The PDK used here is ASAP7 with modified .lib files: the timing, capacitance and power values were changed, while the .lef, .gds and wire RC files are unchanged. All results below are for the modified .lib, and differ from what the original PDK gives.

===== config.mk =====
export PLATFORM = asap7
export DESIGN_NAME = bb84_top_module
export DESIGN_NICKNAME = d
export VERILOG_FILES = /design/src/rtl/bb84_pkg.sv /design/src/rtl/bb84_lfsr.sv /design/src/rtl/bb84_top_module.sv
export SDC_FILE = /design/constraint.sdc
export NUM_CORES = 1
export LEC_CHECK = 0
export ABC_AREA = 1
export BC_NLDM_LIB_FILES = /design/modified/asap7sc7p5t_AO_RVT_FF_nldm_211120.lib /design/modified/asap7sc7p5t_INVBUF_RVT_FF_nldm_220122.lib /design/modified/asap7sc7p5t_OA_RVT_FF_nldm_211120.lib /design/modified/asap7sc7p5t_SIMPLE_RVT_FF_nldm_211120.lib /design/modified/asap7sc7p5t_SEQ_RVT_FF_nldm_220123.lib
export BUFFER_PORTS_ARGS = -buffer_cell BUFx2_ASAP7_75t_R
export CAP_MARGIN = 10
export CORE_MARGIN = 0.75
export CORE_UTILIZATION = 25
export CORNER = BC
export DETAILED_ROUTE_END_ITERATION = 7
export SETUP_SLACK_MARGIN = 40.0
export SLEW_MARGIN = 20
export SYNTH_ARGS = -nofsm -noshare
export SYNTH_HDL_FRONTEND = slang
export SYNTH_SLANG_ARGS = --single-unit

===== constraint.sdc =====
# times in ps, capacitances in fF
create_clock -name clk -period 100 [get_ports clk]
set_input_delay 0 -clock clk [delete_from_list [all_inputs] [get_ports clk]]
set_output_delay 0 -clock clk [all_outputs]
set_load 1 [all_outputs]

===== src/rtl/bb84_pkg.sv =====
// Shared definitions for the BB84 link model: basis encodings, LFSR taps,
// the qubit record and the LFSR next-state helper.
package bb84_pkg;

   localparam logic BASIS_RECT = 1'b0;
   localparam logic BASIS_DIAG = 1'b1;

   localparam int          LFSR_W_DEF = 16;
   // Fibonacci taps for x^16+x^14+x^13+x^11+1 in right-shift form: bits 0,2,3,5
   localparam logic [15:0] LFSR_TAPS  = 16'h002D;

   typedef struct packed {
      logic data;
      logic basis;
   } qubit_t;

   function automatic logic [15:0] lfsr16_next(input logic [15:0] state);
      lfsr16_next = {^(state & LFSR_TAPS), state[15:1]};
   endfunction

endpackage


===== src/rtl/bb84_lfsr.sv =====
// Free-running Fibonacci LFSR; shifts once per non-reset cycle and exposes
// its current (pre-shift) state as the random word.
module bb84_lfsr
   import bb84_pkg::*;
#(
   parameter int                WIDTH = 16,
   parameter logic [WIDTH-1:0]  SEED  = 16'hACE1
) (
   input  logic             clk,
   input  logic             rst,
   output logic [WIDTH-1:0] rnd
);

   // An all-zero state would lock the register, so a zero seed becomes 1.
   localparam logic [WIDTH-1:0] SEED_EFF = (SEED == '0) ? WIDTH'(1) : SEED;
   localparam logic [WIDTH-1:0] TAPS     = WIDTH'(LFSR_TAPS);

   logic [WIDTH-1:0] r_lfsr;
   logic             w_feedback;

   // Feedback bit from the tapped positions of the current state.
   always_comb begin
      w_feedback = ^(r_lfsr & TAPS);
   end

   // State register: reload the seed on reset, otherwise shift right.
   always_ff @(posedge clk) begin
      if (rst) begin
         r_lfsr <= SEED_EFF;
      end else begin
         r_lfsr <= {w_feedback, r_lfsr[WIDTH-1:1]};
      end
   end

   assign rnd = r_lfsr;

endmodule


===== src/rtl/bb84_top_module.sv =====
// BB84 link model: Alice encodes, Eve optionally intercepts and resends,
// Bob measures; one registered output stage carries qubit, a1 and error.
module bb84_top_module
   import bb84_pkg::*;
#(
   parameter int                 LFSR_W    = 16,
   parameter logic [LFSR_W-1:0]  LFSR_SEED = 16'hACE1
) (
   input  logic       clk,
   input  logic       rst,
   input  logic       a,
   input  logic       b,
   input  logic       b1,
   input  logic       spy,
   output logic [1:0] qubit,
   output logic       a1,
   output logic       error
);

   logic [LFSR_W-1:0] w_rnd;
   logic              w_r0;
   logic              w_r1;
   logic              w_r2;
   logic              w_cb;
   logic              w_cv;
   logic              w_a1_next;
   logic              w_err_next;

   qubit_t            r_qubit;
   logic              r_a1;
   logic              r_error;

   bb84_lfsr #(
      .WIDTH (LFSR_W),
      .SEED  (LFSR_SEED)
   ) u_lfsr (
      .clk (clk),
      .rst (rst),
      .rnd (w_rnd)
   );

   assign w_r0 = w_rnd[0];
   assign w_r1 = w_rnd[1];
   assign w_r2 = w_rnd[2];

   // Channel: Eve measures in a random basis and resends her own result.
   always_comb begin
      w_cb = b;
      w_cv = a;
      if (spy) begin
         w_cb = w_r1;
         if (w_r1 == b) begin
            w_cv = a;
         end else begin
            w_cv = w_r2;
         end
      end else begin
         w_cb = b;
         w_cv = a;
      end
   end

   // Bob: a matching basis reads the channel value, otherwise a coin flip.
   always_comb begin
      w_a1_next = w_r0;
      if (b1 == w_cb) begin
         w_a1_next = w_cv;
      end else begin
         w_a1_next = w_r0;
      end
   end

   // Errors are only meaningful on sifted cycles where Alice and Bob agree.
   always_comb begin
      w_err_next = 1'b0;
      if (b == b1) begin
         w_err_next = (w_a1_next != a);
      end else begin
         w_err_next = 1'b0;
      end
   end

   // Output stage; reset takes priority over the cycle's transmission.
   always_ff @(posedge clk) begin
      if (rst) begin
         r_qubit <= '{data: 1'b0, basis: BASIS_RECT};
         r_a1    <= 1'b0;
         r_error <= 1'b0;
      end else begin
         r_qubit <= '{data: a, basis: b};
         r_a1    <= w_a1_next;
         r_error <= w_err_next;
      end
   end

   assign qubit = r_qubit;
   assign a1    = r_a1;
   assign error = r_error;

endmodule


===== asap7_excerpts/config.mk =====
# Some lines of asap7/config.mk
# A value set with ?= is a default, which the design's own settings replace.
export DONT_USE_CELLS          = *x1p*_ASAP7* *xp*_ASAP7*
export DONT_USE_CELLS          += SDF* ICG*
export IO_PLACER_H             ?= M4
export IO_PLACER_V             ?= M5
export PLACE_DENSITY ?= 0.60
export MIN_ROUTING_LAYER       ?= M2
export MIN_CLK_ROUTING_LAYER   ?= M4
export MAX_ROUTING_LAYER       ?= M7

===== asap7_excerpts/tech.lef =====
# Some lines of asap7/lef/asap7_tech_1x_201209.lef
LAYER M2
  TYPE ROUTING ;
  DIRECTION HORIZONTAL ;
  WIDTH 0.018 ;
  PITCH 0.045 0.036 ;
END M2
LAYER M3
  TYPE ROUTING ;
  DIRECTION VERTICAL ;
  PITCH 0.036 ;
  WIDTH 0.018 ;
END M3
LAYER M4
  TYPE ROUTING ;
  DIRECTION HORIZONTAL ;
  PITCH 0.048 ;
  WIDTH 0.024 ;
END M4
LAYER M5
  TYPE ROUTING ;
  DIRECTION VERTICAL ;
  PITCH 0.048 ;
  WIDTH 0.024 ;
END M5
LAYER M6
  TYPE ROUTING ;
  DIRECTION HORIZONTAL ;
  PITCH 0.064 ;
  WIDTH 0.032 ;
END M6
LAYER M7
  TYPE ROUTING ;
  DIRECTION VERTICAL ;
  PITCH 0.064 ;
  WIDTH 0.032 ;
  TYPE ROUTING ;
  DIRECTION VERTICAL ;
END M7
# Some lines of asap7/lef/asap7sc7p5t_28_R_1x_220121a.lef
SITE asap7sc7p5t
  CLASS CORE ;
  SIZE 0.054 BY 0.270 ;
END asap7sc7p5t

===== asap7_excerpts/setRC.tcl =====
# Some lines of asap7/setRC.tcl
# kohm/um and fF/um, for estimates until the routed wires are extracted.
set_layer_rc -layer M2 -resistance 4.62311E-02 -capacitance 1.84542E-01
set_layer_rc -layer M3 -resistance 3.63251E-02 -capacitance 1.53955E-01
set_layer_rc -layer M4 -resistance 2.03083E-02 -capacitance 1.89434E-01
set_layer_rc -layer M5 -resistance 1.93005E-02 -capacitance 1.71593E-01
set_layer_rc -layer M6 -resistance 1.18619E-02 -capacitance 1.76146E-01
set_layer_rc -layer M7 -resistance 1.25311E-02 -capacitance 1.47030E-01
set_wire_rc -signal -resistance 3.23151E-02 -capacitance 1.73323E-01
set_wire_rc -clock -resistance 5.13971E-02 -capacitance 1.44549E-01

===== asap7_excerpts/modified/cells.lib =====
/* modified .lib (not the original values) */
/* Excerpt of the modified library that the flow read. It holds, for a selection of cell families,
   the type with the most total area after synthesis (run 1). Some cells of the worst setup path
   after layout (run 1) are included. Delay tables are given for some arcs of that path, cut to the
   rows and columns near its slews and loads. Of an arc's conditions, only those that set its delay
   on the path are kept. The other tables are samples, cut to their first index points. Units and
   nominal conditions, the same in each file, are given once. Other cells, attributes and tables are
   omitted. */
/* /design/modified/asap7sc7p5t_AO_RVT_FF_nldm_211120.lib (modified) */
library (asap7sc7p5t_AO_RVT_FF_nldm_211120) {
  delay_model : table_lookup;
  capacitive_load_unit (1,ff);
  leakage_power_unit : "1pW";
  time_unit : "1ps";
  voltage_unit : "1V";
  nom_voltage : 0.77;
  lu_table_template (delay_template_7x7_x1) {
    variable_1 : input_net_transition;
    variable_2 : total_output_net_capacitance;
  }
  cell (AOI21x1_ASAP7_75t_R) {
    area : 0.11664;
    leakage_power () {
      value : 58.1707;
    }
    pin (Y) {
      direction : output;
      function : "(!A1 * !B) + (!A2 * !B)";
      timing () {
        related_pin : "A1";
        timing_sense : negative_unate;
        timing_type : combinational;
        cell_rise (delay_template_7x7_x1) {
          index_1 ("5, 10");
          index_2 ("0.36, 0.72");
          values ( \
            "5.72941, 6.7242", \
            "6.63202, 7.73791" \
          );
        }
      }
    }
    pin (A1) {
      direction : input;
      capacitance : 0.954638;
    }
    pin (A2) {
      direction : input;
      capacitance : 0.839123;
    }
    pin (B) {
      direction : input;
      capacitance : 0.956047;
    }
  }
}
/* /design/modified/asap7sc7p5t_INVBUF_RVT_FF_nldm_220122.lib (modified) */
library (asap7sc7p5t_INVBUF_RVT_FF_nldm_211120) {
  lu_table_template (delay_template_7x7_x1) {
    variable_1 : input_net_transition;
    variable_2 : total_output_net_capacitance;
  }
  cell (BUFx2_ASAP7_75t_R) {
    area : 0.0729;
    leakage_power () {
      value : 63.4944;
    }
    pin (Y) {
      direction : output;
      function : "A";
      timing () {
        related_pin : "A";
        timing_sense : positive_unate;
        timing_type : combinational;
        cell_rise (delay_template_7x7_x1) {
          index_1 ("5, 10, 20");
          index_2 ("1.44, 2.88, 5.76");
          values ( \
            "12.7047, 14.9943, 19.0544", \
            "14.2312, 16.5151, 20.5776", \
            "16.9366, 19.2062, 23.2585" \
          );
        }
      }
    }
    pin (A) {
      direction : input;
      capacitance : 0.502027;
    }
  }
  cell (INVx1_ASAP7_75t_R) {
    area : 0.04374;
    leakage_power () {
      value : 17.9389;
    }
    pin (Y) {
      direction : output;
      function : "!A";
      timing () {
        related_pin : "A";
        timing_sense : negative_unate;
        timing_type : combinational;
        cell_rise (delay_template_7x7_x1) {
          index_1 ("5, 10");
          index_2 ("0.72, 1.44, 2.88");
          values ( \
            "4.01549, 5.54232, 8.53211", \
            "5.15819, 6.84248, 9.8188" \
          );
        }
      }
    }
    pin (A) {
      direction : input;
      capacitance : 0.594833;
    }
  }
}
/* /design/modified/asap7sc7p5t_OA_RVT_FF_nldm_211120.lib (modified) */
library (asap7sc7p5t_OA_RVT_FF_nldm_211120) {
  lu_table_template (delay_template_7x7_x1) {
    variable_1 : input_net_transition;
    variable_2 : total_output_net_capacitance;
  }
  cell (OAI21x1_ASAP7_75t_R) {
    area : 0.11664;
    leakage_power () {
      value : 51.2818;
    }
    pin (Y) {
      direction : output;
      function : "(!A1 * !A2) + (!B)";
      timing () {
        related_pin : "A1";
        timing_sense : negative_unate;
        timing_type : combinational;
        cell_rise (delay_template_7x7_x1) {
          index_1 ("5, 10, 20");
          index_2 ("1.44, 2.88, 5.76");
          values ( \
            "6.86883, 9.53784, 14.8274", \
            "7.93109, 10.6083, 15.8763", \
            "10.0616, 12.9294, 18.2404" \
          );
        }
      }
    }
    pin (A1) {
      direction : input;
      capacitance : 1.16486;
    }
    pin (A2) {
      direction : input;
      capacitance : 1.01418;
    }
    pin (B) {
      direction : input;
      capacitance : 1.29616;
    }
  }
}
/* /design/modified/asap7sc7p5t_SIMPLE_RVT_FF_nldm_211120.lib (modified) */
library (asap7sc7p5t_SIMPLE_RVT_FF_nldm_250407) {
  lu_table_template (delay_template_7x7) {
    variable_1 : input_net_transition;
    variable_2 : total_output_net_capacitance;
  }
  power_lut_template (power_template_7x7) {
    variable_1 : input_transition_time;
    variable_2 : total_output_net_capacitance;
  }
  cell (AND2x2_ASAP7_75t_R) {
    area : 0.08748;
    cell_leakage_power : 44.7809;
    leakage_power () {
      value : 44.7809;
    }
    pin (Y) {
      direction : output;
      function : "(A * B)";
      timing () {
        related_pin : "A";
        timing_sense : positive_unate;
        timing_type : combinational;
        cell_rise (delay_template_7x7) {
          index_1 ("5, 10, 20");
          index_2 ("1.44, 2.88, 5.76");
          values ( \
            "8.06289, 9.4435, 11.8251", \
            "8.60107, 9.98036, 12.3588", \
            "9.56153, 10.9481, 13.3336" \
          );
        }
      }
      internal_power () {
        related_pin : "B";
        rise_power (power_template_7x7) {
          index_1 ("5, 10");
          index_2 ("1.44, 2.88");
          values ( \
            "0.99903, 1.03239", \
            "0.983924, 1.01308" \
          );
        }
      }
    }
    pin (A) {
      direction : input;
      capacitance : 0.593803;
    }
    pin (B) {
      direction : input;
      capacitance : 0.605862;
    }
  }
  cell (NOR2x1_ASAP7_75t_R) {
    area : 0.08748;
    cell_leakage_power : 27.065;
    leakage_power () {
      value : 27.065;
    }
    pin (Y) {
      direction : output;
      function : "(!A * !B)";
      timing () {
        related_pin : "B";
        timing_sense : negative_unate;
        timing_type : combinational;
        cell_fall (delay_template_7x7) {
          index_1 ("5, 10, 20");
          index_2 ("0.72, 1.44");
          values ( \
            "3.57405, 4.70455", \
            "4.39812, 5.62484", \
            "5.46238, 7.08443" \
          );
        }
      }
      internal_power () {
        related_pin : "B";
        rise_power (power_template_7x7) {
          index_1 ("5, 10");
          index_2 ("0.72, 1.44, 2.88");
          values ( \
            "0.775093, 0.793006, 0.807412", \
            "0.755178, 0.770033, 0.789609" \
          );
        }
      }
    }
    pin (A) {
      direction : input;
      capacitance : 1.05676;
    }
    pin (B) {
      direction : input;
      capacitance : 1.07106;
    }
  }
  cell (NOR2x2_ASAP7_75t_R) {
    area : 0.1458;
    pin (Y) {
      direction : output;
      function : "(!A * !B)";
      timing () {
        related_pin : "B";
        timing_sense : negative_unate;
        timing_type : combinational;
        cell_rise (delay_template_7x7) {
          index_1 ("5, 10, 20");
          index_2 ("1.44, 2.88");
          values ( \
            "3.7759, 5.0031", \
            "4.63782, 5.9393", \
            "5.73966, 7.46362" \
          );
        }
      }
    }
    pin (A) {
      direction : input;
      capacitance : 2.04506;
    }
    pin (B) {
      direction : input;
      capacitance : 2.15978;
    }
  }
  cell (XOR2x1_ASAP7_75t_R) {
    area : 0.17496;
    cell_leakage_power : 91.0403;
    leakage_power () {
      value : 91.0403;
    }
    pin (Y) {
      direction : output;
      function : "(A * !B) + (!A * B)";
      timing () {
        related_pin : "B";
        timing_sense : positive_unate;
        timing_type : combinational;
        when : "!A";
        cell_rise (delay_template_7x7) {
          index_1 ("10, 20");
          index_2 ("0.72, 1.44, 2.88, 5.76");
          values ( \
            "9.45933, 10.6927, 13.0592, 17.6874", \
            "10.6898, 11.9708, 14.3887, 19.0807" \
          );
        }
      }
    }
    pin (A) {
      direction : input;
      capacitance : 1.54741;
    }
    pin (B) {
      direction : input;
      capacitance : 1.5442;
    }
  }
}
/* /design/modified/asap7sc7p5t_SEQ_RVT_FF_nldm_220123.lib (modified) */
library (asap7sc7p5t_SEQ_RVT_FF_nldm_220123) {
  lu_table_template (delay_template_7x7) {
    variable_1 : input_net_transition;
    variable_2 : total_output_net_capacitance;
  }
  power_lut_template (passive_power_template_7x1) {
    variable_1 : input_transition_time;
  }
  cell (DFFHQNx1_ASAP7_75t_R) {
    area : 0.2916;
    leakage_power () {
      value : 153.712;
    }
    pin (QN) {
      direction : output;
      function : "IQN";
      timing () {
        related_pin : "CLK";
        timing_sense : non_unate;
        timing_type : rising_edge;
        cell_rise (delay_template_7x7) {
          index_1 ("10, 20, 40, 80");
          index_2 ("1.44, 2.88, 5.76");
          values ( \
            "23.944, 27.3248, 32.9898", \
            "25.5595, 28.9358, 34.5891", \
            "27.8609, 31.236, 36.8886", \
            "30.8516, 34.2274, 39.8808" \
          );
        }
      }
    }
    pin (CLK) {
      direction : input;
      capacitance : 0.443708;
      internal_power () {
        when : "(!D * !QN)";
        fall_power (passive_power_template_7x1) {
          index_1 ("5, 10, 20");
          values ( \
            "0.912422, 0.905057, 0.898503" \
          );
        }
      }
    }
    pin (D) {
      direction : input;
      capacitance : 0.528147;
    }
    ff (IQN,IQNN) {
      clocked_on : "CLK";
      next_state : "!D";
    }
  }
}

The following results are with the modified .lib, not the original.
Yosys cells after proc, flatten, opt, wreduce, memory -nomap -nowiden
Index checks and enable logic that the tools add are counted.

Register bits after elaboration: 20. Bits in latches: 0. RAM bits: 0. ROM bits: 0. Bits of input ports: 6. Memories: 0.

Add/subtract/negate cells: 0. Multipliers: 0. Divide/modulo/power cells: 0. Order comparisons: 0. Equality and inequality tests: 4. Shifts and indexed selects: 0. Mux-type cells: 4. Bitwise gates (word level): 1. Reduce and logical (&&, ||, !) cells: 2.

Operators with widths (number): 16-bit parity (1); 1-bit two-way mux (4); 1-bit == test (3); 2-bit OR reduction (1); 1-bit inequality test (1); 1-bit NOT (1).

Depth between registers and ports, before layout
Gate-level depths: netlist (run 1).

Depth after elaboration: 5. Mapped depth: 7. Gate-level depth less buffers: 7.

By module
Synthesis (run 1) repeated with hierarchy kept, for this count alone.

Cell total of the unflattened synthesis: 99. Area total of the unflattened synthesis: 12.699 µm².

Modules (own cells, without submodules): bb84_lfsr (times used 1, cells an instance 63, area an instance 8.311 µm²); bb84_top_module (times used 1, cells an instance 36, area an instance 4.389 µm²).

Least setup slack after synthesis (run 1)
No wires, ideal clock.

Kind: reg2reg. From: register u_lfsr.r_lfsr[1] (netlist: u_lfsr.rnd[1]). To: register r_error (netlist: error). Arrival time: 75.0 ps. Data required time: 90.8 ps. Setup slack: 15.8 ps. Stages on the path, launching flop included: 8. Clock period less this slack: 84.2 ps. Cell sequence: DFFHQNx1 > AND2x2 > NOR2x1 > NOR2x1 > OAI21x1 > OAI21x1 > AND2x2 > NOR2x2.

Cells in the longest elaborated chain, start to end: 5. Elaborated cells on any way between the ends: 7.

Ends and longest elaborated chain: from (decl) (line bb84_lfsr.sv:18) `logic [WIDTH-1:0] r_lfsr;`; from (signal assigned) (line bb84_lfsr.sv:31) `r_lfsr <= {w_feedback, r_lfsr[WIDTH-1:1]};`; 1-bit == test (line bb84_top_module.sv:52) `if (w_r1 == b) begin`; 1-bit two-way mux (line bb84_top_module.sv:52); 1-bit two-way mux (line bb84_top_module.sv:50) `if (spy) begin`; 1-bit two-way mux * (line bb84_top_module.sv:66) `if (b1 == w_cb) begin`; 1-bit inequality test * (line bb84_top_module.sv:77) `w_err_next = (w_a1_next != a);`; to (signal assigned) (line bb84_top_module.sv:92) `r_error <= w_err_next;`; to (decl) (line bb84_top_module.sv:31) `logic r_error;`.

Every way passes the cells marked *; elsewhere a longest branch is shown, timed or not. A chain may end at the register's enable or synchronous reset.

Final worst setup path (run 1)
Same ends and word-level chain as after synthesis.

Use of the excerpt's cells after synthesis (run 1)
Instances and area: DFFHQNx1 (number 20, area of all instances 5.832 µm²); NOR2x1 (number 16, area of all instances 1.400 µm²); AND2x2 (number 10, area of all instances 0.875 µm²); INVx1 (number 17, area of all instances 0.744 µm²); OAI21x1 (number 3, area of all instances 0.350 µm²); XOR2x1 (number 2, area of all instances 0.350 µm²); NOR2x2 (number 1, area of all instances 0.146 µm²); AOI21x1 (number 1, area of all instances 0.117 µm²); BUFx2 (number 1, area of all instances 0.073 µm²); other types (5) (number 8, area of all instances 1.006 µm²); all cells (number 79, area of all instances 10.891 µm²).

Worst setup path after layout (run 1), arc by arc
With extracted wires. A load is pins plus wire; the timer also models wire resistance, so a delay can differ from the table's value at that load.

Kind: reg2reg. Clock arrival at the launching flip-flop: 32.4 ps.

Arc by arc: DFFHQNx1 (timing arc CLK to QN, edges rise to rise, wire delay to the input 0.0 ps, input transition 22.8 ps, load 2.93 fF, arc delay 29.2 ps, output arrival 61.6 ps); XOR2x1 (timing arc B to Y, edges rise to rise, wire delay to the input 0.3 ps, input transition 16.4 ps, load 2.66 fF, arc delay 13.5 ps, output arrival 75.4 ps); NOR2x1 (timing arc B to Y, edges rise to fall, wire delay to the input 0.2 ps, input transition 14.2 ps, load 1.19 fF, arc delay 5.7 ps, output arrival 81.3 ps); NOR2x1 (timing arc B to Y, edges fall to rise, wire delay to the input 0.1 ps, input transition 7.1 ps, load 1.14 fF, arc delay 4.8 ps, output arrival 86.1 ps); NOR2x1 (timing arc B to Y, edges rise to fall, wire delay to the input 0.1 ps, input transition 6.5 ps, load 1.25 fF, arc delay 4.6 ps, output arrival 90.9 ps); OAI21x1 (timing arc A1 to Y, edges fall to rise, wire delay to the input 0.1 ps, input transition 6.7 ps, load 2.52 fF, arc delay 9.2 ps, output arrival 100.1 ps); OAI21x1 (timing arc A1 to Y, edges rise to fall, wire delay to the input 0.2 ps, input transition 14.5 ps, load 2.19 fF, arc delay 7.5 ps, output arrival 107.8 ps); NOR2x2 (timing arc B to Y, edges fall to rise, wire delay to the input 0.2 ps, input transition 10.5 ps, load 0.56 fF, arc delay 3.9 ps, output arrival 111.8 ps).

Arrival time: 111.9 ps. Data required time: 127.0 ps. Setup slack: 15.1 ps.

The following results are with the modified .lib, not the original.
==> results of run 1 <==
Yosys cell counts, drive strengths merged:
master  count  area share, %
DFFHQN     20             54
OAI21       3            3.2
AND2       10            8.0
NOR2       17             14
INV        18            7.4
XOR2        3            4.7
NOR3        2            2.9
AOI21       1            1.1
XNOR2       1            1.5
BUF         1           0.67
OA21        3            2.8
worst max-delay path: cells and delay by family (launching register included):
family,cells,cell delay (ps)
flops,1,29
simple gates,4,19
compound gates,2,17
xor+xnor,1,13
state kept, by name (all words and copies together) (netlist names):
register    flops
error           1
a1              1
qubit           2
u_lfsr.rnd     16
final cells by class:
| type | instances | area, um2 |
|---|---|---|
| fillers | 214 | 28.5 |
| inverters | 18 | 0.816 |
| repair buffers | 21 | 1.62 |
| clock inverters | 1 | 0.0729 |
| flip-flops and latches | 20 | 5.83 |
| clock buffers | 3 | 0.219 |
| multi-input cells | 40 | 4.24 |
| well taps | 48 | 1.40 |
kinds of logic (layout without fill, tap and decap cells):
logic type / Yosys count / count (layout)
DFF: 20 / 20
buffers and inverters: 19 / 43
and+or+nand+nor: 29 / 29
AOI/OAI and AO/OA: 7 / 7
xor gates and xnor gates: 4 / 4
power groups by stage:
stage / sequential, mW / clock, mW / combinational (mW)
3_5_place_dp: 0.419 / 0 / 0.0953
3_3_place_gp: 0.419 / 0 / 0.0946
6_report: 0.405 / 0.143 / 0.109
4_1_cts: 0.405 / 0.148 / 0.108
5_1_grt: 0.406 / 0.160 / 0.114
2_1_floorplan: 0.418 / 0 / 0.0769
metrics by stage:
| stage | cells | area, um2 |
|---|---|---|
| floorplan | 79 | 10.9 |
| global placement | 136 | 13.0 |
| detailed placement | 136 | 13.0 |
| CTS | 150 | 14.1 |
| global route | 151 | 14.2 |
| finish | 151 | 14.2 |
repair_timing:
item,4_1_cts,5_1_grt
pin swaps,2,4
gates resized for setup,4,1
setup buffers,0,1
hold buffers,10,0
endpoints found under the hold margin,19,0
setup endpoints to repair,7,7
metal layers:
| layer | vias to the layer above | global-route usage (%) | share of wire, % |
|---|---|---|---|
| M1 | 271 | - | - |
| M2 | 278 | 6.01 | 43 |
| M3 | 18 | 5.28 | 49 |
| M4 | 4 | 1.75 | 5.6 |
| M5 | 0 | 0.527 | 0.81 |
| M6 | 0 | 0 | 0 |
| M7 | - | 0 | 0 |
final timing paths:
check | depth (start not counted) | slack, ps | to
worst min-delay path | 6 | 3 | a1$_SDFF_PP0_
worst max-delay path | 7 | 15 | error$_SDFF_PP0_
worst min register to register | 1 | 18 | u_lfsr.rnd[14]$_SDFF_PP0_
worst max register to register | 7 | 15 | error$_SDFF_PP0_
==> out/qor.yml, run 1 <==
min_period_over_period_pct: 84.9
switching_share_pct: 20.2
clock_skew_ps: 2.68
layout_common_cells: "20 x DFFHQNx1, 18 x BUFx2, 16 x INVx1"
die_width_um: 8.10
synth.net_count: 85
critPathKind: "reg -> reg"
ys_seq_area_share_pct: 53.5
crit_start: "u_lfsr.rnd[1]$_SDFF_PP0_"
rows: 24
synth.avg_cell_area_um2: 0.138
min-delay-path-class: "in -> reg"
vdd_drop_max_v: 0.00711
clkTransAtPathRegs_ps: 23
grt-ovfl-total: 0
numCtsBuffers: 3
end_kind: "register"
routedWlPerCell_um: 0.821
setup_viol: 0
grt_pass1_wl_um: 234
core_um2: 42.7
fin_ws_ps: 15.1
syn_area_um2: 10.9
clock.fmax_mhz: 11800
crit_path_max_fanout: 3
crit_path_frequent_cell: "NOR2x1"
synth_compound_area_share_pct: 7.10
worst_slew_pin_slew_ps: 30.6
drc_errors: 0
holdWs_ps: 3.01
cpMaxStageDelayCell: "DFFHQNx1"
place_hpwl_um: 94.3
wl_m3_um: 61
netlist_instances: 79
synth_xor_area_share_pct: 6.16
period_needed_ps: 84.9
num-nets-final: 110
clkSinkCount: 20
wl_m4_um: 7
rsz0062_at_grt: "yes"
drt_iter0_drc: 8
switching_power_mw: 0.132
status: "complete, no violations"
ioPinCount: 10
viasPerCell: 3.78
track_usage_pct: 2.78
wl_m2_um: 53
maxCapViolations: 0
ys_warn_count: 1
ys_ff_latch: 20
slowest_delay_ps: 29
die_height_um: 8.10
start_util_pct: 25.5
drive_gt1_share_pct: 42.7
postLayoutCoreUtil_pct: 33.3
grt_max_degree: 13
ant_nets: 0
syn_to_final_growth_pct: 30.4
mostFrequentLayoutCell: "DFFHQNx1"
vias: 571
total_power_mw: 0.657
numPortBuffers: 9
grt_pass1_vias: 604
p_int_mw: 0.524
routabilityCongestion: 0.480
clkPwrFrac_pct: 21.8
die_area_um2: 65.6
clk_latency_ps: 32
wl_um: 124
worstReg2RegStart: "u_lfsr.rnd[1]$_SDFF_PP0_"
worst_setup_path_start_kind: "register"
synth_comb_area_leader: "simple AND/OR/NAND/NOR gates"
yosys.area_share.simple_pct: 25.2
p_leak_nw: 5.93
min_from: "spy"
crit_path_cell_trace: "XOR2x1 > NOR2x1 > NOR2x1 > NOR2x1 > OAI21x1 > OAI21x1 > NOR2x2"
comb_power_share_pct: 16.5
fin_setup_tns_ps: 0
max_slew_margin_pct: 90.4
cts_tree: "done"
crit_required_ps: 127
synth_cell_type_count: 14
synth_fa_ha_area_share_pct: 0
clockRootBuffer: "BUFx2"
clock_path_buffers: 2
power.density_mw_per_mm2: 46200
arrival_ps: 112
dp_slack_ps: 15.1
antenna_cells: 0
cts-htree-levels: 1
finalHoldViolations: 0
pwr-share-seq_pct: 61.6
first_pass_iters: 2
drv_slew: 0
No activity file was read; power rests on OpenSTA's default activity.
==> run 2: changes to the inputs <==
clock period = 83 ps   (was 100 ps; I/O delays follow)
The following results are with the modified .lib, not the original.
==> out/qor.yml, run 2 (synthesis results as in run 1) <==
min-delay-path-class: "in -> reg"
num-nets-final: 110  # unchanged
clock_path_buffers: 2  # unchanged
slowest_delay_ps: 29  # about the same
track_usage_pct: 2.83  # +0.043 points
violations: "negative setup slack"
vdd_drop_max_v: 0.00787  # +11%
maxCapViolations: 0  # unchanged
mostFrequentLayoutCell: "DFFHQNx1"
crit_required_ps: 110  # -17 ps
finalHoldViolations: 0  # unchanged
largest_reg_flops: 16  # unchanged
routabilityCongestion: 0.480  # about the same
end_kind: "register"
dp.cells: 138  # +1.5%
critPathKind: "reg -> reg"
ant_nets: 0  # unchanged
path_delay_family: "flip-flops"
status: "complete, but fails checks"
numCtsBuffers: 3  # unchanged
drc_errors: 0  # unchanged
crit_path_cell_trace: "AND2x2 > NOR2x2 > XOR2x1 > OAI21x1 > OAI21x1 > NOR2x2"
clkSinkCount: 20  # unchanged
vias: 572  # +0.18%
clk_latency_ps: 33  # about the same
cpMaxStageDelayCell: "DFFHQNx1"
drt_iter0_drc: 2  # -6
grt-ovfl-total: 0  # unchanged
min_from: "rst"
arrival_ps: 112  # about the same
viasPerCell: 3.79  # +0.18%
antenna_cells: 0  # unchanged
wl_m2_um: 52  # -1.9%
wl_m4_um: 8  # +14%
layout_common_cells: "20 x DFFHQNx1, 16 x BUFx2, 15 x INVx1, 15 x NOR2x1, 10 x AND2x2"
reg2reg_depth: 6  # -1
fillers: 202  # -5.6%
place_hpwl_um: 102  # +7.6%
ff2ff_setup_slack_ps: -2  # -17 ps
grt_max_degree: 13  # unchanged
p_leak_nw: 5.96  # +0.64%
syn_to_final_growth_pct: 30.8
wl_m3_um: 60  # -1.6%
stdcell_count: 151  # unchanged
clkTransAtPathRegs_ps: 23  # about the same
max_slew_margin_pct: 92.8  # +2.4 points
worst_setup_path_start_kind: "register"
grt_pass1_wl_um: 228  # -2.6%
period_needed_ps: 84.7  # -0.155 ps
die_width_um: 8.10  # unchanged
grt_pass1_vias: 616  # +2.0%
cp_num_buf_inv: 0  # unchanged
numPortBuffers: 9  # unchanged
clock.fmax_mhz: 11800  # +0.18%
clockRootBuffer: "BUFx2"
ioPinCount: 10  # unchanged
die_height_um: 8.10  # unchanged
crit_path_max_fanout: 3  # unchanged
min_path_cells: 4  # -2
first_pass_iters: 2  # unchanged
setup_viol: 1  # +1
drive_gt1_share_pct: 43.7  # +0.97 points
postLayoutCoreUtil_pct: 33.4  # +0.10 points
min_period_over_period_pct: 102  # +17 points
drv_slew: 0  # unchanged
fin_ws_ps: -1.74  # -16.8 ps
worstReg2RegStart: "u_lfsr.rnd[1]$_SDFF_PP0_"
cts_tree: "done"
fin_area_um2: 14.2  # +0.31%
wl_um: 127  # +2.4%
power.density_mw_per_mm2: 55700  # +20%
post_dp_cell_area_um2: 13.2  # +1.5%
core_um2: 42.7  # unchanged
worst_slew_pin_slew_ps: 22.9  # -7.74 ps
rows: 24  # unchanged
die_area_um2: 65.6  # unchanged
hold_end: "u_lfsr.rnd[4]$_SDFF_PP0_"
clock_skew_ps: 2.69  # +0.0151 ps
start_util_pct: 25.5  # unchanged
routedWlPerCell_um: 0.841  # +2.4%
rsz0062_at_grt: "yes"
reg2reg_to: "error$_SDFF_PP0_"
cts-htree-levels: 1  # unchanged
[run 2: cell types whose count changed in the layout (fill, tap and decap cells not counted)]
cell,delta
BUFx2,-2
BUFx3,+2
INVx1,-1
INVx2,+1
[run 2: worst max-delay path by stage]
| stage | startpoint | end | slack [ps] | cells past startpoint |
|---|---|---|---|---|
| floorplan | u_lfsr.rnd[1]$_SDFF_PP0_ | error$_SDFF_PP0_ | 1 | 7 |
| global placement | u_lfsr.rnd[1]$_SDFF_PP0_ | error$_SDFF_PP0_ | -1 | 7 |
| detailed placement | u_lfsr.rnd[1]$_SDFF_PP0_ | error$_SDFF_PP0_ | -2 | 7 |
| CTS | u_lfsr.rnd[1]$_SDFF_PP0_ | error$_SDFF_PP0_ | -2 | 7 |
| global route | u_lfsr.rnd[1]$_SDFF_PP0_ | error$_SDFF_PP0_ | -6 | 7 |
| finish | u_lfsr.rnd[1]$_SDFF_PP0_ | error$_SDFF_PP0_ | -2 | 6 |
[run 2: per-layer routing]
layer	global-route usage, %	part of all wire [%]
M7	0	0
M3	5.43	47
M4	1.81	6.3
M6	0	0
M2	5.27	41
M5	1.38	3.9
[run 2: report_power, final]
part           switching (mW)  total [mW]  internal [mW]
logic                  0.0493       0.132         0.0832
registers             0.00965       0.488          0.478
clock network           0.101       0.173         0.0718
[run 2: stage by stage]
step	setup TNS, ps	hold WS (ps)	worst slack (ps)	total power, mW
floorplan	0	1.11	1.05	0.596
global placement	-1.13	16.9	-1.13	0.623
detailed placement	-2.22	17.2	-2.22	0.624
CTS	-2.48	0.645	-2.48	0.800
global route	-7.55	0.344	-5.86	0.817
finish	-1.74	1.16	-1.74	0.793
[run 2: area by class of cell]
class | count | area [um2] | share of cell area [%]
timing repair buffer | 21 | 1.65 | 11.6
multi-input combinational | 40 | 4.24 | 29.8
clock inverter | 1 | 0.0729 | 0.512
tap | 48 | 1.40 | 9.83
clock buffer | 3 | 0.219 | 1.54
sequential | 20 | 5.83 | 40.9
inverter | 18 | 0.831 | 5.83
[run 2: repair_timing]
item	in CTS	in global routing
pin swaps	3	1
hold buffers	8	0
gates resized for setup	5	0
setup buffers	1	0
endpoints found under the hold margin	12	0
endpoints found under the setup margin	8	9
[run 2: worst reg2reg max path, stage delays in order (launching register included)]
cell	delay, ps
DFFHQNx1	29
AND2x2	12
NOR2x2	6
XOR2x1	11
OAI21x1	9
OAI21x1	8
NOR2x2	4
==> run 3: changes to the inputs <==
ABC_AREA = unset   (was 1)
CORE_MARGIN = unset   (was 0.75)
The following results are with the modified .lib, not the original.
==> out/qor.yml, run 3 <==
crit_path_max_fanout: 4  # +1
reg2reg_depth: 4  # -2
p_leak_nw: 7.03  # +18%
core_um2: 40.2  # -5.7%
routabilityCongestion: 0.467  # -2.6%
drv_slew: 0  # unchanged
grt-ovfl-total: 0  # unchanged
clock.fmax_mhz: 10700  # -9.2%
start_util_pct: 26.4  # +0.94 points
max_slew_margin_pct: 90.1  # -2.8 points
synth_most_common_cell: "DFFHQNx1"
grt_max_degree: 13  # unchanged
arrival_ps: 128  # +16 ps
synth_flop_cell: "DFFHQNx1"
ioPinCount: 10  # unchanged
total_power_mw: 0.792  # -0.13%
wl_um: 151  # +19%
num-nets-final: 101  # -8.2%
ys_warn_count: 1  # unchanged
crit_required_ps: 118  # +8 ps
cts_tree: "done"
synth_area_leaders: "DFFHQNx1 55%, NAND2x1 11%, NOR2x1 6.6%"
comb_power_share_pct: 15.4  # -1.3 points
die_width_um: 8.52  # +5.2%
worst_setup_path_start_kind: "register"
ant_nets: 0  # unchanged
finalHoldViolations: 0  # unchanged
clkPwrFrac_pct: 22.6  # +0.8 points
ys_top_cells_by_count: "20 x DFFHQNx1, 13 x NAND2x1, 8 x NOR2x1"
drc_errors: 0  # unchanged
min_period_over_period_pct: 112  # +10 points
switching_power_mw: 0.161  # +0.68%
synth_comb_area_leader: "simple AND/OR/NAND/NOR gates"
postLayoutCoreUtil_pct: 35.2  # +1.8 points
status: "complete, but fails checks"
netlist_instances: 69  # -13%
holdWs_ps: 1.79  # +0.637 ps
synthArstFlopShare_pct: 0  # unchanged
min_path_cells: 4  # unchanged
largest_reg_flops: 16  # unchanged
period_needed_ps: 93.3  # +8.60 ps
worst_slew_pin_slew_ps: 31.8  # +8.87 ps
setup_viol: 2  # +1
synth_cell_type_count: 18  # +4
antenna_cells: 0  # unchanged
viasPerCell: 4.06  # +7.1%
pwr-share-seq_pct: 62.0  # +0.5 points
clock_skew_ps: 2.52  # -0.171 ps
dp.cells: 125  # -9.4%
synth.net_count: 75  # -12%
grt_pass1_vias: 620  # +0.65%
clkTransAtPathRegs_ps: 24  # +2 ps
synth_compound_area_share_pct: 6.16  # -0.93 points
p_int_mw: 0.631  # -0.34%
fin_ws_ps: -10.3  # -8.60 ps
yosysTopAreaCell: "DFFHQNx1"
syn_area_um2: 10.6  # -2.3%
clockRootBuffer: "BUFx2"
routedWlPerCell_um: 1.08  # +28%
first_pass_iters: 2  # unchanged
numPortBuffers: 9  # unchanged
syn_to_final_growth_pct: 33.0
grt_pass1_wl_um: 269  # +18%
synth_xor_area_share_pct: 7.53  # +1.4 points
track_usage_pct: 3.10  # +0.28 points
synth_fa_ha_area_share_pct: 0  # unchanged
stdcell_count: 140  # -7.3%
place_hpwl_um: 104  # +2.9%
violations: "negative setup slack"
numCtsBuffers: 3  # unchanged
power.density_mw_per_mm2: 56000  # +0.48%
layout_common_cells: "19 x DFFHQNx1, 16 x BUFx2, 12 x NAND2x1"
critPathKind: "reg -> reg"
yosys.area_share.simple_pct: 26.6  # +1.4 points
vias: 568  # -0.70%
clock_path_buffers: 2  # unchanged
maxCapViolations: 0  # unchanged
min-delay-path-class: "in -> reg"
netlist.area_leader.share_pct: 54.8  # +1.2 points
drive_gt1_share_pct: 50.0  # +6.3 points
clk_latency_ps: 33  # about the same
switching_share_pct: 20.4  # +0.16 points
synth.avg_cell_area_um2: 0.154  # +12%
vdd_drop_max_v: 0.00994  # +26%
rsz0062_at_grt: "yes"
clkSinkCount: 20  # unchanged
end_kind: "register"
die_height_um: 8.52  # +5.2%
cts-htree-levels: 1  # unchanged
mostFrequentLayoutCell: "DFFHQNx1"
ys_ff_latch: 20  # unchanged
drt_iter0_drc: 17  # +15
die_area_um2: 72.7  # +11%
ys_seq_area_share_pct: 54.8  # +1.2 points
rows: 23  # -4.2%
==> run 3: cell types whose count changed after synthesis, moves of 3 or more <==
cell and change:
OAI21x1 -3, OA21x2 -3, INVx1 -12, NOR2x1 -8
NAND2x1 +13, AND2x2 -8, OR2x2 +3
==> run 3: metal layers <==
| metal | vias up | wire [um] | track usage (%) |
|---|---|---|---|
| M1 | 262 | - | - |
| M3 | 17 | 65 | 5.81 |
| M4 | 4 | 19 | 2.42 |
| M6 | 0 | 0 | 0 |
| M2 | 285 | 65 | 6.29 |
| M7 | - | 0 | 0 |
| M5 | 0 | 1 | 0.744 |
==> run 3: area by class of cell <==
type                    count  area (um2)
clock buffers               3       0.219
clock inverters             1      0.0729
fillers                   186        26.1
inverters                   6       0.306
multi-input cells          40        4.34
flip-flops and latches     20        5.85
well taps                  46        1.34
repair buffers             24        2.03
==> run 3: cells by family after synthesis <==
logic type,count (synthesis)
flip-flops,20
XOR/XNOR,5
buffers and inverters,9
AO/OA/AOI/OAI,5
AND/OR/NAND/NOR,30
==> run 3: timing repair <==
item                                   4_1_cts  5_1_grt
hold buffers                                 8        0
endpoints found under the hold margin       20        0
setup endpoints to repair                    9        9
pin swaps                                    2        5
setup buffers                                2        1
gates resized for setup                      6        1
==> run 3: path summary, 6_finish.rpt <==
path / slack [ps] / to / startpoint
min: 2 / u_lfsr.rnd[1]$_SDFF_PP0_ / rst
max: -10 / error$_SDFF_PP0_ / u_lfsr.rnd[1]$_SDFF_PP0_
max reg2reg: -10 / error$_SDFF_PP0_ / u_lfsr.rnd[1]$_SDFF_PP0_
min reg2reg: 18 / u_lfsr.rnd[6]$_SDFF_PP1_ / u_lfsr.rnd[7]$_SDFF_PP1_
==> run 3: metrics by stage <==
stage                     setup slack (ps)  TNS (ps)  instance area, um2
after floorplan                      -11.9     -18.0                11.0
after global placement               -11.4     -17.4                12.8
after detailed placement             -12.6     -20.0                12.8
after CTS                            -10.2     -13.6                14.0
after global routing                 -12.0     -18.5                14.2
final                                -10.3     -15.3                14.2
==> run 3: worst max-delay path, stage by stage (launching register included) <==
cell      delay (ps)
DFFHQNx1          27
OR2x2             13
AO21x2            20
OA211x2           19
OA211x2           15
==> run 3: power groups by stage <==
stage / logic [mW] / registers [mW] / clock network (mW)
after global placement: 0.102 / 0.508 / 0
after detailed placement: 0.103 / 0.508 / 0
after CTS: 0.120 / 0.492 / 0.186
after global routing: 0.127 / 0.493 / 0.198
after floorplan: 0.0869 / 0.507 / 0
final: 0.122 / 0.491 / 0.179
